## src/rtl/avalon_seq_pkg.sv

```systemverilog
// Shared types and helpers for the Harvard-core Avalon sequencer.
// States, byte-enable constant and word-alignment of core addresses.
package avalon_seq_pkg;

  typedef enum logic [2:0] {
    RST    = 3'd0,
    FETCH  = 3'd1,
    EXEC   = 3'd2,
    DRD    = 3'd3,
    DWR    = 3'd4,
    COMMIT = 3'd5,
    HALT   = 3'd6
  } seq_state_t;

  localparam logic [3:0] BYTEENABLE_ALL = 4'hF;

  function automatic logic [31:0] word_align(input logic [31:0] addr);
    return {addr[31:2], 2'b00};
  endfunction

endpackage

```

## src/rtl/avalon_wait_timer.sv

```systemverilog
// Waitrequest watchdog: counts consecutive stalled cycles of one transfer
// and flags the cycle that reaches WAIT_LIMIT (WAIT_LIMIT=0 never expires).
module avalon_wait_timer #(
  parameter int unsigned WAIT_LIMIT = 255
) (
  input  logic clk,
  input  logic reset,
  input  logic clear,
  input  logic inc,
  output logic expired
);

  localparam int unsigned CNT_W = (WAIT_LIMIT > 255) ? $clog2(WAIT_LIMIT + 1) : 8;
  localparam logic [CNT_W-1:0] LAST_WAIT = CNT_W'((WAIT_LIMIT == 0) ? 0 : WAIT_LIMIT - 1);

  logic [CNT_W-1:0] count_q;
  logic [CNT_W-1:0] count_d;

  // Saturate so a disabled timeout cannot wrap back into a false match.
  always_comb begin
    count_d = count_q;
    if (clear) begin
      count_d = '0;
    end else if (inc && (count_q != {CNT_W{1'b1}})) begin
      count_d = count_q + 1'b1;
    end
  end

  always_ff @(posedge clk) begin
    if (reset) begin
      count_q <= '0;
    end else begin
      count_q <= count_d;
    end
  end

  assign expired = (WAIT_LIMIT != 0) && inc && (count_q == LAST_WAIT);

endmodule

```

## src/rtl/avalon_harvard_sequencer.sv

```systemverilog
// Serialises the Harvard MIPS core's fetch and data ports onto one Avalon-MM
// master, stalling the core until each transfer completes.
// Optional perf counters: define AVALON_SEQ_PERF_COUNT_EN.
//
// state  | meaning
// RST    | one cycle after reset, core held
// FETCH  | instruction read at the PC
// EXEC   | core decodes instr_q, no bus traffic
// DRD    | data load on the bus
// DWR    | data store on the bus
// COMMIT | single core clock enable, architectural update
// HALT   | core finished or bus timed out, bus idle
module avalon_harvard_sequencer
  import avalon_seq_pkg::*;
#(
  parameter int unsigned ADDR_W     = 32,
  parameter int unsigned WAIT_LIMIT = 255
) (
  input  logic              clk,
  input  logic              reset,
  input  logic              cpu_active,
  input  logic [31:0]       cpu_instr_address,
  input  logic [31:0]       cpu_data_address,
  input  logic              cpu_data_read,
  input  logic              cpu_data_write,
  input  logic [31:0]       cpu_data_writedata,
  output logic [31:0]       cpu_instr_readdata,
  output logic [31:0]       cpu_data_readdata,
  output logic              cpu_clk_enable,
  output logic              cpu_pause,
  output logic [ADDR_W-1:0] avm_address,
  output logic              avm_read,
  output logic              avm_write,
  output logic [31:0]       avm_writedata,
  output logic [3:0]        avm_byteenable,
  input  logic [31:0]       avm_readdata,
  input  logic              avm_waitrequest,
  output logic              bus_error,
  output logic              halted
`ifdef AVALON_SEQ_PERF_COUNT_EN
  ,
  output logic [31:0]       perf_instr_count,
  output logic [31:0]       perf_stall_count
`endif
);

  seq_state_t  state_q;
  logic [31:0] instr_q;
  logic [31:0] data_q;
  logic        bus_error_q;

  logic        fetch_req;
  logic        wait_inc;
  logic        wait_expired;
  logic [31:0] bus_addr;

  assign fetch_req = (state_q == FETCH) && cpu_active;
  assign wait_inc  = (avm_read || avm_write) && avm_waitrequest;

  // Any cycle that is not a stalled transfer ends the current wait run.
  avalon_wait_timer #(
    .WAIT_LIMIT (WAIT_LIMIT)
  ) u_wait_timer (
    .clk     (clk),
    .reset   (reset),
    .clear   (!wait_inc),
    .inc     (wait_inc),
    .expired (wait_expired)
  );

  always_ff @(posedge clk) begin
    if (reset) begin
      state_q     <= RST;
      instr_q     <= '0;
      data_q      <= '0;
      bus_error_q <= 1'b0;
    end else begin
      case (state_q)
        RST: state_q <= FETCH;
        FETCH: begin
          if (!cpu_active) begin
            state_q <= HALT;
          end else if (wait_expired) begin
            bus_error_q <= 1'b1;
            state_q     <= HALT;
          end else if (!avm_waitrequest) begin
            instr_q <= avm_readdata;
            state_q <= EXEC;
          end
        end
        EXEC: begin
          if (cpu_data_read) begin
            state_q <= DRD;
            if (cpu_data_write) begin
              bus_error_q <= 1'b1;
            end
          end else if (cpu_data_write) begin
            state_q <= DWR;
          end else begin
            state_q <= COMMIT;
          end
        end
        DRD: begin
          if (wait_expired) begin
            bus_error_q <= 1'b1;
            state_q     <= HALT;
          end else if (!avm_waitrequest) begin
            data_q  <= avm_readdata;
            state_q <= COMMIT;
          end
        end
        DWR: begin
          if (wait_expired) begin
            bus_error_q <= 1'b1;
            state_q     <= HALT;
          end else if (!avm_waitrequest) begin
            state_q <= COMMIT;
          end
        end
        COMMIT: state_q <= FETCH;
        HALT:   state_q <= HALT;
        default: state_q <= RST;
      endcase
    end
  end

  // Reset strobes the core clock so it resets alongside the sequencer.
  assign cpu_clk_enable = reset || (state_q == COMMIT);
  assign cpu_pause      = reset || (state_q != COMMIT);

  assign bus_addr       = (state_q == FETCH) ? cpu_instr_address : cpu_data_address;
  assign avm_address    = ADDR_W'(word_align(bus_addr));
  assign avm_read       = !reset && (fetch_req || (state_q == DRD));
  assign avm_write      = !reset && (state_q == DWR);
  assign avm_writedata  = cpu_data_writedata;
  assign avm_byteenable = BYTEENABLE_ALL;

  assign cpu_instr_readdata = instr_q;
  assign cpu_data_readdata  = data_q;
  assign bus_error          = bus_error_q;
  assign halted             = (state_q == HALT);

`ifdef AVALON_SEQ_PERF_COUNT_EN
  logic [31:0] perf_instr_q;
  logic [31:0] perf_stall_q;

  always_ff @(posedge clk) begin
    if (reset) begin
      perf_instr_q <= '0;
      perf_stall_q <= '0;
    end else begin
      if (state_q == COMMIT) begin
        perf_instr_q <= perf_instr_q + 32'd1;
      end
      if ((state_q == FETCH) || (state_q == EXEC) || (state_q == DRD) || (state_q == DWR)) begin
        perf_stall_q <= perf_stall_q + 32'd1;
      end
    end
  end

  assign perf_instr_count = perf_instr_q;
  assign perf_stall_count = perf_stall_q;
`endif

endmodule

```

## config.mk

```make
export PLATFORM = ihp-sg13g2
export DESIGN_NAME = avalon_harvard_sequencer
export DESIGN_NICKNAME = d
export VERILOG_FILES = /design/src/rtl/avalon_seq_pkg.sv /design/src/rtl/avalon_wait_timer.sv /design/src/rtl/avalon_harvard_sequencer.sv
export SDC_FILE = /design/constraint.sdc
export NUM_CORES = 1
export LEC_CHECK = 0
export BUFFER_PORTS_ARGS = -buffer_cell sg13g2_buf_2
export CORE_AREA = 22 22 133 217
export CTS_CLUSTER_DIAMETER = 50
export CTS_CLUSTER_SIZE = 7
export DETAILED_ROUTE_END_ITERATION = 12
export DIE_AREA = 0 0 155 239
export RECOVER_POWER = 50
export SLEW_MARGIN = 20
export SYNTH_ARGS = -nofsm -noshare
export SYNTH_HDL_FRONTEND = slang
export SYNTH_HIERARCHICAL = 1
export SYNTH_SLANG_ARGS = --single-unit
```

## constraint.sdc

```tcl
create_clock -name clk -period 2.58 [get_ports clk]
set_clock_uncertainty 0.05 [all_clocks]
set_input_delay 0.774 -clock clk [delete_from_list [all_inputs] [get_ports clk]]
set_output_delay 0.774 -clock clk [all_outputs]
set_load 0.02 [all_outputs]
```

# Word level (Yosys, flattened, before mapping)
# Cells that the tools add are included.
[word_totals] regBits=76 in_bits=134 out_inout_bits=138 wordCells=57
[op_classes] addsub=1 eq_ne=14 mux=14 n_bitwise=3 n_reduce_logical=20
[ops] operator="$mux W32" n=1
[ops] operator="$mux W3" n=6
[ops] operator="$pmux W3 S5" n=1
[ops] operator="$eq A3 B3 Y1 const B" n=3
[ops] operator="$add A8 B1 Y8 const B" n=1
[ops] operator="$eq A8 B8 Y1 const B" n=1
[ops] operator="$ne A8 B8 Y1 const B" n=1
[ops] operator="$reduce_and A4 Y1" n=2
[ops] operator="$eq A3 B2 Y1 const B" n=2
[ops] operator="$logic_and A1 B1 Y1" n=6
[ops] operator="$ne A2 B2 Y1 const B" n=3
[ops] operator="$reduce_or A2 Y1" n=3
[ops] operator="$mux W1" n=5
[ops] operator="$logic_or A1 B1 Y1" n=4
[ops] operator="$ne A4 B3 Y1 const B" n=1
[ops] operator="$eq A3 B1 Y1 const B" n=1
[ops] operator="$logic_not A3 Y1" n=1
[ops] operator="$ne A3 B2 Y1 const B" n=1
[ops] operator="$ne A3 B3 Y1 const B" n=1
[ops] operator="$not A1 Y1" n=3
[ops] operator="$pmux W1 S3" n=1
[ops] operator="$reduce_and A3 Y1" n=1
[ops] operator="$reduce_bool A3 Y1" n=1
[ops] operator="$reduce_and A2 Y1" n=1
[ops] operator="$logic_not A1 Y1" n=1

# Logic depth before layout (Yosys ltp)
# Gate-level depths: netlist of the first run.
[logic_depth] word_depth=10 ltp_mapped=14 ltp_nobuf=12

# By module
# Netlist of the first run, hierarchy kept.
[modules_own_cells] module="avalon_harvard_sequencer" instances=1 cells_each=419 area_per_inst_um2=6530.0 seq_area_each_um2=3331.2
[modules_own_cells] module="avalon_wait_timer" instances=1 cells_each=47 area_per_inst_um2=765.7 seq_area_each_um2=391.9

# Least setup slack after synthesis of the first run
# OpenSTA, ideal clock, no wires.
[synth_path] path_type="input to register" startpoint="input port cpu_active" endpoint="register data_q[10], in the netlist cpu_data_readdata[10]" setup_time_ps=126 t_arrival_ps=2095 t_required_ps=2404 slack_ps=309 stages=13 path_buffers=2 cell_sequence="or2_1 > a22oi_1 > nand2b_1 > or2_1 > inv_1 > inv_1 > nor3_1 > nor2_1 > nand3_1 > buf_1 > buf_1 > nand2_1 > a21oi_1"
[synth_via] elab_chain_len=8
[synth_lines] element="from (decl)" line_no="avalon_harvard_sequencer.sv:21" text="input logic cpu_active,"
[synth_lines] element="$logic_and A1 B1 Y1" line_no="avalon_harvard_sequencer.sv:57" text="assign fetch_req = (state_q == FETCH) && cpu_active;"
[synth_lines] element="$logic_or A1 B1 Y1" line_no="avalon_harvard_sequencer.sv:133" text="assign avm_read = !reset && (fetch_req || (state_q == DRD));"
[synth_lines] element="$logic_and A1 B1 Y1" line_no="avalon_harvard_sequencer.sv:133"
[synth_lines] element="$logic_or A1 B1 Y1" line_no="avalon_harvard_sequencer.sv:58" text="assign wait_inc = (avm_read || avm_write) && avm_waitrequest;"
[synth_lines] element="$logic_and A1 B1 Y1" line_no="avalon_harvard_sequencer.sv:58"
[synth_lines] element="net wait_inc" line_no="avalon_harvard_sequencer.sv:53" text="logic wait_inc;"
[synth_lines] element="$logic_and A1 B1 Y1" line_no="avalon_wait_timer.sv:37" text="assign expired = (WAIT_LIMIT != 0) && inc && (count_q == LAST_WAIT);"
[synth_lines] element="net wait_expired" line_no="avalon_harvard_sequencer.sv:54" text="logic wait_expired;"
[synth_lines] element="$not A1 Y1 (no line)"
[synth_lines] element="$reduce_and A3 Y1 (no line)"
[synth_lines] element="to (signal assigned)" line_no="avalon_harvard_sequencer.sv:108" text="data_q <= avm_readdata;"
[synth_lines] element="to (decl)" line_no="avalon_harvard_sequencer.sv:49" text="logic [31:0] data_q;"
# The timed path passes the listed nets, and every way through them passes these cells.
# A chain may end at the register's enable or synchronous reset.

# Final worst setup path of the first run
[layout_path] startpoint="register state_q[1]" endpoint="output port avm_address[20]"
[layout_via] elab_chain_len=2
[layout_lines] element="from (decl)" line_no="avalon_harvard_sequencer.sv:47" text="seq_state_t state_q;"
[layout_lines] element="from (signal assigned)" line_no="avalon_harvard_sequencer.sv:73" text="state_q <= RST;"
[layout_lines] element="from (signal assigned)" line_no="avalon_harvard_sequencer.sv:79" text="RST: state_q <= FETCH;"
[layout_lines] element="from (signal assigned)" line_no="avalon_harvard_sequencer.sv:82" text="state_q <= HALT;"
[layout_lines] element="$eq A3 B1 Y1" line_no="avalon_harvard_sequencer.sv:131" text="assign bus_addr = (state_q == FETCH) ? cpu_instr_address : cpu_data_address;"
[layout_lines] element="$mux W32" line_no="avalon_harvard_sequencer.sv:131"
[layout_lines] element="to (decl)" line_no="avalon_harvard_sequencer.sv:31" text="output logic [ADDR_W-1:0] avm_address,"
# Every way passes these cells.

==> results of run 1 <==
[where the power goes]
group	internal [mW]	switching (mW)
logic	0.256	0.330
registers	1.67	0.0162
clock network	0.931	0.389
total	2.85	0.735
[per-stage QoR]
step                hold WS, ps  cell area, um2  util [%]  instances  worst slack, ps
floorplan                   234            7870         -        545              309
global placement            235            9410      44.0        714              139
detailed placement          239            9410      44.0        714             86.4
CTS                         247           10200      47.6        735              205
global route                261           10100      47.1        735              102
finish                      244           10100      47.1        735              192
[how the worst max path moves through the flow]
stage / from / to / slack, ps / cells after the start
final: state_q[1] / avm_address[20] / 190 / 5
after global routing: state_q[1] / avm_address[14] / 100 / 5
after CTS: state_q[1] / avm_address[20] / 200 / 5
after detailed placement: cpu_active / cpu_instr_readdata[5] / 90 / 14
after global placement: cpu_active / cpu_instr_readdata[9] / 140 / 14
after floorplan: cpu_active / cpu_data_readdata[10] / 310 / 13
[state kept, by name, indices dropped and copies added, names as in the netlist]
name	cells
cpu_data_readdata	32
cpu_instr_readdata	32
u_wait_timer/count_q	8
state_q	3
bus_error	1
[placed cells by master (no fill, tap or decap), types with 3 or more instances in the layout]
| cell type | count |
|---|---|
| nand3_1 | 6 |
| buf_1 | 99 |
| nand2b_1 | 3 |
| buf_16 | 16 |
| dfrbpq_1 | 76 |
| inv_1 | 11 |
| nor2_1 | 12 |
| nor2b_1 | 3 |
| a21oi_1 | 78 |
| tiehi | 80 |
| mux2_1 | 35 |
| nand2_1 | 137 |
| nor3_1 | 7 |
| buf_2 | 137 |
| o21ai_1 | 8 |
| or2_1 | 4 |
| and3_1 | 4 |
[logic make-up (layout without fill, tap and decap cells)]
logic type,count (synthesis),after routing,synth area share [%]
AND/OR/NAND/NOR,184,184,19.8
other,3,82,0.298
AO/OA/AOI/OAI,90,90,11.4
flip-flops,76,76,51.0
multiplexers,35,35,8.70
buffers and inverters,78,268,8.80
[layer usage]
| layer | track usage, % | up-vias | part of all wire (%) |
|---|---|---|---|
| Metal5 | 0 | - | 0.0099 |
| Metal4 | 0.195 | 2 | 3.4 |
| Metal3 | 11.3 | 121 | 43 |
| Metal2 | 19.8 | 1749 | 54 |
| Metal1 | - | 2018 | - |
[cell type report]
type	instances	area, um2	area share (%)
Clock buffer	17	749	7.45
Clock inverter	4	21.8	0.216
Inverter	8	45.4	0.451
Multi-Input combinational cell	309	2910	28.9
Sequential cell	76	3720	37.0
Tie cell	82	595	5.92
Timing Repair Buffer	239	2010	20.0
[worst max-delay path, cell delays in order (launching register included)]
cell and delay, ps:
dfrbpq_1 170, buf_1 150, nor3_2 330, buf_1 290, mux2_1 220, buf_2 110
==> impl_metrics.ini, run 1 <==
[worst_hold_path]
hold_end = cpu_data_readdata[26]
min_delay_path_depth = 2
hp-class = flip-flop to flip-flop
hold_path_startpoint = cpu_data_readdata[26]

[clock_network]
cts_tree = built
cts_resized = 0
cts_root_buf = buf_8
cts_buffers = 17
numClockSinks = 76
clockBufferDepth = 2
holdBufCountCts = 0
htreeDepth = 4
cts_setup_buffers = 0
clkTransAtPathRegs_ps = 30
clk_latency_ps = 290

[routing]
first_pass_iters = 4
wl_um = 20200
vias = 3890
vias_per_cell = 5.29
wl_per_cell_um = 27.5
wl_metal2_um = 10900
wl_metal4_um = 696
drt_iter0_markers = 230
wl_metal3_um = 8640
postRouteAntennaNets = 0
drcViolationCount = 0

[floorplanning]
coreArea_mm2 = 0.0214
num_io_pins = 272
die_area_mm2 = 0.0370
tap_cells = 0
die_h_um = 239
initial_utilization_pct = 34.1
fp.dieW_um = 155
rows = 51

[yosys]
syn_area_mm2 = 0.00730
ys_warn_count = 4
yosysMostFrequentCell = nand2_1
syn_inst = 466
synth.distinct_cells = 26
synth.yosys.seq_area_share_pct = 51.0
yosysTopAreaCellShare_pct = 51.0
synth_common_cells = nand2_1 (137), a21oi_1 (78), dfrbpq_1 (76)
syn_avg_cell_area_um2 = 15.7
yosys_register_bits = 76
synth_top_cell_by_area = dfrbpq_1
ys_top_cells_by_area = dfrbpq_1 (51%), nand2_1 (14%), a21oi_1 (9.7%)
synthFlopType = dfrbpq_1

[global_route]
grt_pass1_wl_um = 30300
antenna_found_initial = 0
grt_pass1_vias = 4065
grt_usage_pct = 7.58
grt.overflow.total = 0
grt_max_degree = 17

[place]
gp_congestion = 0.648
dpl.hpwl_um = 17100
portBuffers = 197

[timing]
final.min_clock_period_ps = 2390
report.final.slew_viol_count = 0
tightest_slew_ps = 350
fmax_ghz = 0.419
finalHoldViolCount = 0
drv_fanout = 1
min_period_over_period_pct = 92.6
rsz0062_at_grt = false
max-slew-margin-rel_pct = 86.0
setup_viol = 0
tns_ps = 0

[pwr]
peakVddDrop_uv = 3840
total_power_mw = 3.59
power_density_mw_per_mm2 = 357
p_leak_nw = 754

[setup_path]
worstSetupStartpointType = flip-flop
crit_arrival_ps = 1560
path_max_fanout = 8
ff2ff_path_depth = 14
reg2reg_slack_ps = 520
r2r-end = cpu_instr_readdata[9]
worst_setup_path_end_kind = output port
reg2reg_from = state_q[2]
cp_data_required_time_ps = 1760
crit_type = flip-flop to output port

[layout]
layout-drive-gt1-share_pct = 21.8
nFillCells = 1328
diodes = 0
syn2layout_area_growth_pct = 37.9
fin_nets = 867

[outcome]
status = finished, violations left
violations = fanout limit

[job]
maxCapViolCount = 0
Note: power is estimated with default switching activity, not from simulation.
==> inputs of run 2 (changes only) <==
--- a/config.mk
+++ b/config.mk
@@ -5,12 +5,12 @@
 export SDC_FILE = /design/constraint.sdc
 export NUM_CORES = 1
 export LEC_CHECK = 0
-export BUFFER_PORTS_ARGS = -buffer_cell sg13g2_buf_2
 export CORE_AREA = 22 22 133 217
 export CTS_CLUSTER_DIAMETER = 50
 export CTS_CLUSTER_SIZE = 7
 export DETAILED_ROUTE_END_ITERATION = 12
 export DIE_AREA = 0 0 155 239
+export DONT_BUFFER_PORTS = 1
 export RECOVER_POWER = 50
 export SLEW_MARGIN = 20
 export SYNTH_ARGS = -nofsm -noshare
==> impl_metrics.ini, run 2 (same netlist as run 1, synthesis figures left out) <==
[place]
dpl.hpwl_um = 15400
gp_congestion = 0.661
portBuffers = 0

[timing]
rsz0062_at_grt = false
tns_ps = 0
max-slew-margin-rel_pct = 82.9
min_period_over_period_pct = 94.8
drv_fanout = 1
report.final.slew_viol_count = 0
fmax_ghz = 0.409
finalHoldViolCount = 0
final.min_clock_period_ps = 2450
setup_viol = 0
tightest_slew_ps = 429

[clock_network]
cts_root_buf = buf_8
cts_buffers = 17
clkTransAtPathRegs_ps = 30
cts_tree = built
htreeDepth = 4
clk_latency_ps = 290
holdBufCountCts = 0
numClockSinks = 76
clockBufferDepth = 2

[routing]
drt_iter0_markers = 110
first_pass_iters = 4
wl_um = 18500
postRouteAntennaNets = 0
wl_per_cell_um = 35.1
drcViolationCount = 0
vias = 3129
vias_per_cell = 5.94

[global_route]
grt_max_degree = 76
grt_usage_pct = 6.82
grt.overflow.total = 0
antenna_found_initial = 0
grt_pass1_vias = 3126
grt_pass1_wl_um = 26500

[layout]
layout-drive-gt1-share_pct = 6.07
multiInputGateArea_mm2 = 0.00291
nFillCells = 1321
diodes = 0
ff_latch_area_mm2 = 0.00372
syn2layout_area_growth_pct = 14.1
fin_nets = 659
mostFrequentLayoutCells = nand2_1 (137), tiehi (80), a21oi_1 (78)
final_common_cell = nand2_1

[pwr]
total_power_mw = 3.45
p_leak_nw = 855
power_density_mw_per_mm2 = 414
peakVddDrop_uv = 3310

[floorplanning]
rows = 51
fp.dieW_um = 155
num_io_pins = 272
die_h_um = 239
coreArea_mm2 = 0.0214
tap_cells = 0
die_area_mm2 = 0.0370
initial_utilization_pct = 34.1

[setup_path]
cp_data_required_time_ps = 1760
crit_type = flip-flop to output port
crit_arrival_ps = 1620
worstSetupStartpointType = flip-flop
worst_setup_path_end_kind = output port
path_max_fanout = 8

[worst_hold_path]
hp-class = flip-flop to flip-flop

[outcome]
status = finished, violations left
violations = fanout limit

[job]
maxCapViolCount = 0
run 2: changes by cell type in the layout (fill, tap and decap cells not counted):
cell,before,now
buf_1,99,19
buf_4,2,1
buf_8,2,3
buf_2,137,9
run 2: critical path: stages (launching register included):
cell and delay (ps):
dfrbpq_1 200, inv_2 70, nor3_2 140, buf_1 170
buf_1 150, buf_1 170, buf_2 180, mux2_1 260
run 2: metal layers:
| layer | vias up | wire (um) | part of all wire, % | track usage [%] |
|---|---|---|---|---|
| Metal1 | 1608 | - | - | - |
| Metal2 | 1475 | 10000 | 54 | 17.1 |
| Metal3 | 46 | 8280 | 45 | 10.7 |
| Metal4 | 0 | 184 | 0.99 | 0.195 |
| Metal5 | - | 0 | 0 | 0 |
run 2: repair_timing:
| item | CTS | global route |
|---|---|---|
| setup buffers | 0 | 0 |
| endpoints found under the setup margin | 0 | 14 |
| resized for setup | 0 | 2 |
run 2: worst paths after layout:
check / startpoint / depth (start not counted) / to / slack (ps)
max: state_q[0] / 7 / avm_address[13] / 130
min: u_wait_timer/count_q[7] / 2 / u_wait_timer/count_q[7] / 280
max reg2reg: state_q[0] / 13 / cpu_instr_readdata[22] / 490
min reg2reg: u_wait_timer/count_q[7] / 2 / u_wait_timer/count_q[7] / 280
run 2: area by class of cell:
cell class / instances / share of cell area (%)
Multi-Input combinational cell: 309 / 34.9
Sequential cell: 76 / 44.7
Inverter: 8 / 0.545
Timing Repair Buffer: 31 / 3.38
Tie cell: 82 / 7.15
Clock inverter: 4 / 0.262
Clock buffer: 17 / 9.00
run 2: stage by stage:
| step | cell area (um2) | cells | hold WS, ps | util (%) | setup WS, ps |
|---|---|---|---|---|---|
| after global placement | 7550 | 506 | 251 | 35.3 | 94.2 |
| after global routing | 8320 | 527 | 306 | 38.9 | 7.38 |
| after detailed placement | 7550 | 506 | 268 | 35.3 | 69.9 |
| after floorplan | 7870 | 545 | 234 | - | 309 |
| after CTS | 8320 | 527 | 276 | 38.9 | 30.0 |
| final | 8320 | 527 | 279 | 38.9 | 134 |
run 2: where the power goes:
part           internal, mW  total (mW)  switching [mW]
logic                 0.163       0.411           0.248
registers              1.67        1.72          0.0501
clock network         0.931        1.32           0.389
==> inputs of run 3 (changes only) <==
--- a/config.mk
+++ b/config.mk
@@ -11,6 +11,8 @@
 export DETAILED_ROUTE_END_ITERATION = 12
 export DIE_AREA = 0 0 155 239
 export DONT_BUFFER_PORTS = 1
+export HOLD_SLACK_MARGIN = 0.02
+export MAX_ROUTING_LAYER = Metal4
 export RECOVER_POWER = 50
 export SLEW_MARGIN = 20
 export SYNTH_ARGS = -nofsm -noshare
==> impl_metrics.ini, run 3 (same netlist as run 1, synthesis figures left out) <==
[global_route]
grt_pass1_vias = 3144
antenna_found_initial = 0
grt_max_degree = 76
grt_pass1_wl_um = 26500
grt.overflow.total = 0
grt_usage_pct = 9.44

[clock_network]
numClockSinks = 76
cts_tree = built
clk_latency_ps = 290
cts_root_buf = buf_8
cts_setup_buffers = 0
clockBufferDepth = 2
htreeDepth = 4
cts_buffers = 17
clkTransAtPathRegs_ps = 30

[routing]
wl_metal4_um = 192
wl_metal3_um = 8260
vias_per_cell = 5.90
drcViolationCount = 0
wl_um = 18500
wl_per_cell_um = 35.1
postRouteAntennaNets = 0
wl_metal2_um = 10000
first_pass_iters = 4
vias = 3111
drt_iter0_markers = 122

[outcome]
violations = fanout limit
status = finished, violations left

[place]
dpl.hpwl_um = 15400
portBuffers = 0
gp_congestion = 0.843

[timing]
setup_viol = 0
tns_ps = 0
max-slew-margin-rel_pct = 83.3
final.min_clock_period_ps = 2410
min_period_over_period_pct = 93.2
fmax_ghz = 0.416
report.final.slew_viol_count = 0
finalHoldViolCount = 0
rsz0062_at_grt = false
tightest_slew_ps = 420
drv_fanout = 1

[layout]
layout-drive-gt1-share_pct = 6.26
mostFrequentLayoutCells = nand2_1 (137), tiehi (80), a21oi_1 (78)
fin_nets = 659
diodes = 0
final_common_cell = nand2_1
nFillCells = 1322
syn2layout_area_growth_pct = 14.1
final_util_pct = 39.0

[pwr]
peakVddDrop_uv = 3310
total_power_mw = 3.45
power_density_mw_per_mm2 = 415
p_leak_nw = 855

[setup_path]
ff2ff_path_depth = 13
path_max_fanout = 8
cp-startpoint = state_q[0]
crit_arrival_ps = 1580
reg2reg_slack_ps = 470
cp_data_required_time_ps = 1760
worstSetupStartpointType = flip-flop
r2r-end = cpu_instr_readdata[30]
reg2reg_from = state_q[0]
crit_end = avm_address[12]
crit_type = flip-flop to output port
worst_setup_path_end_kind = output port

[floorplanning]
tap_cells = 0
coreArea_mm2 = 0.0214
die_h_um = 239
rows = 51
die_area_mm2 = 0.0370
fp.dieW_um = 155
num_io_pins = 272
initial_utilization_pct = 34.1

[job]
maxCapViolCount = 0

[worst_hold_path]
hp-class = flip-flop to flip-flop
run 3: cell types whose count changed in the layout (fill, tap and decap cells not counted):
cell   delta
buf_2     +1
buf_1     -1
run 3: critical path, stage by stage, from the launching register on:
cell	delay (ps)
dfrbpq_1	200
inv_2	70
nor3_2	140
buf_2	140
buf_1	130
buf_1	170
buf_2	180
mux2_1	260
run 3: area by class of cell:
| class | count | area (um2) | share of cell area, % |
|---|---|---|---|
| sequential | 76 | 3720 | 44.7 |
| multi-input combinational | 309 | 2910 | 34.9 |
| clock buffer | 17 | 749 | 9.00 |
| tie | 82 | 595 | 7.15 |
| timing repair buffer | 31 | 283 | 3.40 |
| inverter | 8 | 45.4 | 0.545 |
| clock inverter | 4 | 21.8 | 0.261 |
run 3: metrics by stage:
stage / hold WS [ps] / area, um2 / worst slack (ps) / std cells
after floorplan: 234 / 7870 / 309 / 545
after global placement: 251 / 7550 / 94.2 / 506
after detailed placement: 268 / 7550 / 69.9 / 506
after CTS: 276 / 8320 / 30.0 / 527
after global routing: 306 / 8330 / 46.2 / 527
final: 276 / 8330 / 175 / 527
run 3: where the power goes:
part	total, mW	internal (mW)	switching [mW]
Combinational	0.412	0.164	0.248
Sequential	1.72	1.67	0.0502
Clock	1.32	0.931	0.390
Total	3.45	2.76	0.689
run 3: worst min path at each step:
stage / from / endpoint / slack (ps) / cells after the start
final: u_wait_timer/count_q[7] / u_wait_timer/count_q[7] / 280 / 2
after floorplan: u_wait_timer/count_q[3] / u_wait_timer/count_q[3] / 230 / 1
after global placement: u_wait_timer/count_q[3] / u_wait_timer/count_q[3] / 250 / 1
after detailed placement: u_wait_timer/count_q[7] / u_wait_timer/count_q[7] / 270 / 2
after CTS: u_wait_timer/count_q[7] / u_wait_timer/count_q[7] / 280 / 2
after global routing: u_wait_timer/count_q[3] / u_wait_timer/count_q[3] / 310 / 1
run 3: repair_timing:
item	CTS	global route
endpoints found under the setup margin	0	14
hold buffers	0	0
hold endpoints to repair	0	0
resized for setup	0	3
run 3: layer usage:
metal / track usage [%] / part of all wire (%)
Metal5: - / 0
Metal3: 10.7 / 45
Metal2: 17.1 / 54
Metal4: 0.195 / 1.0
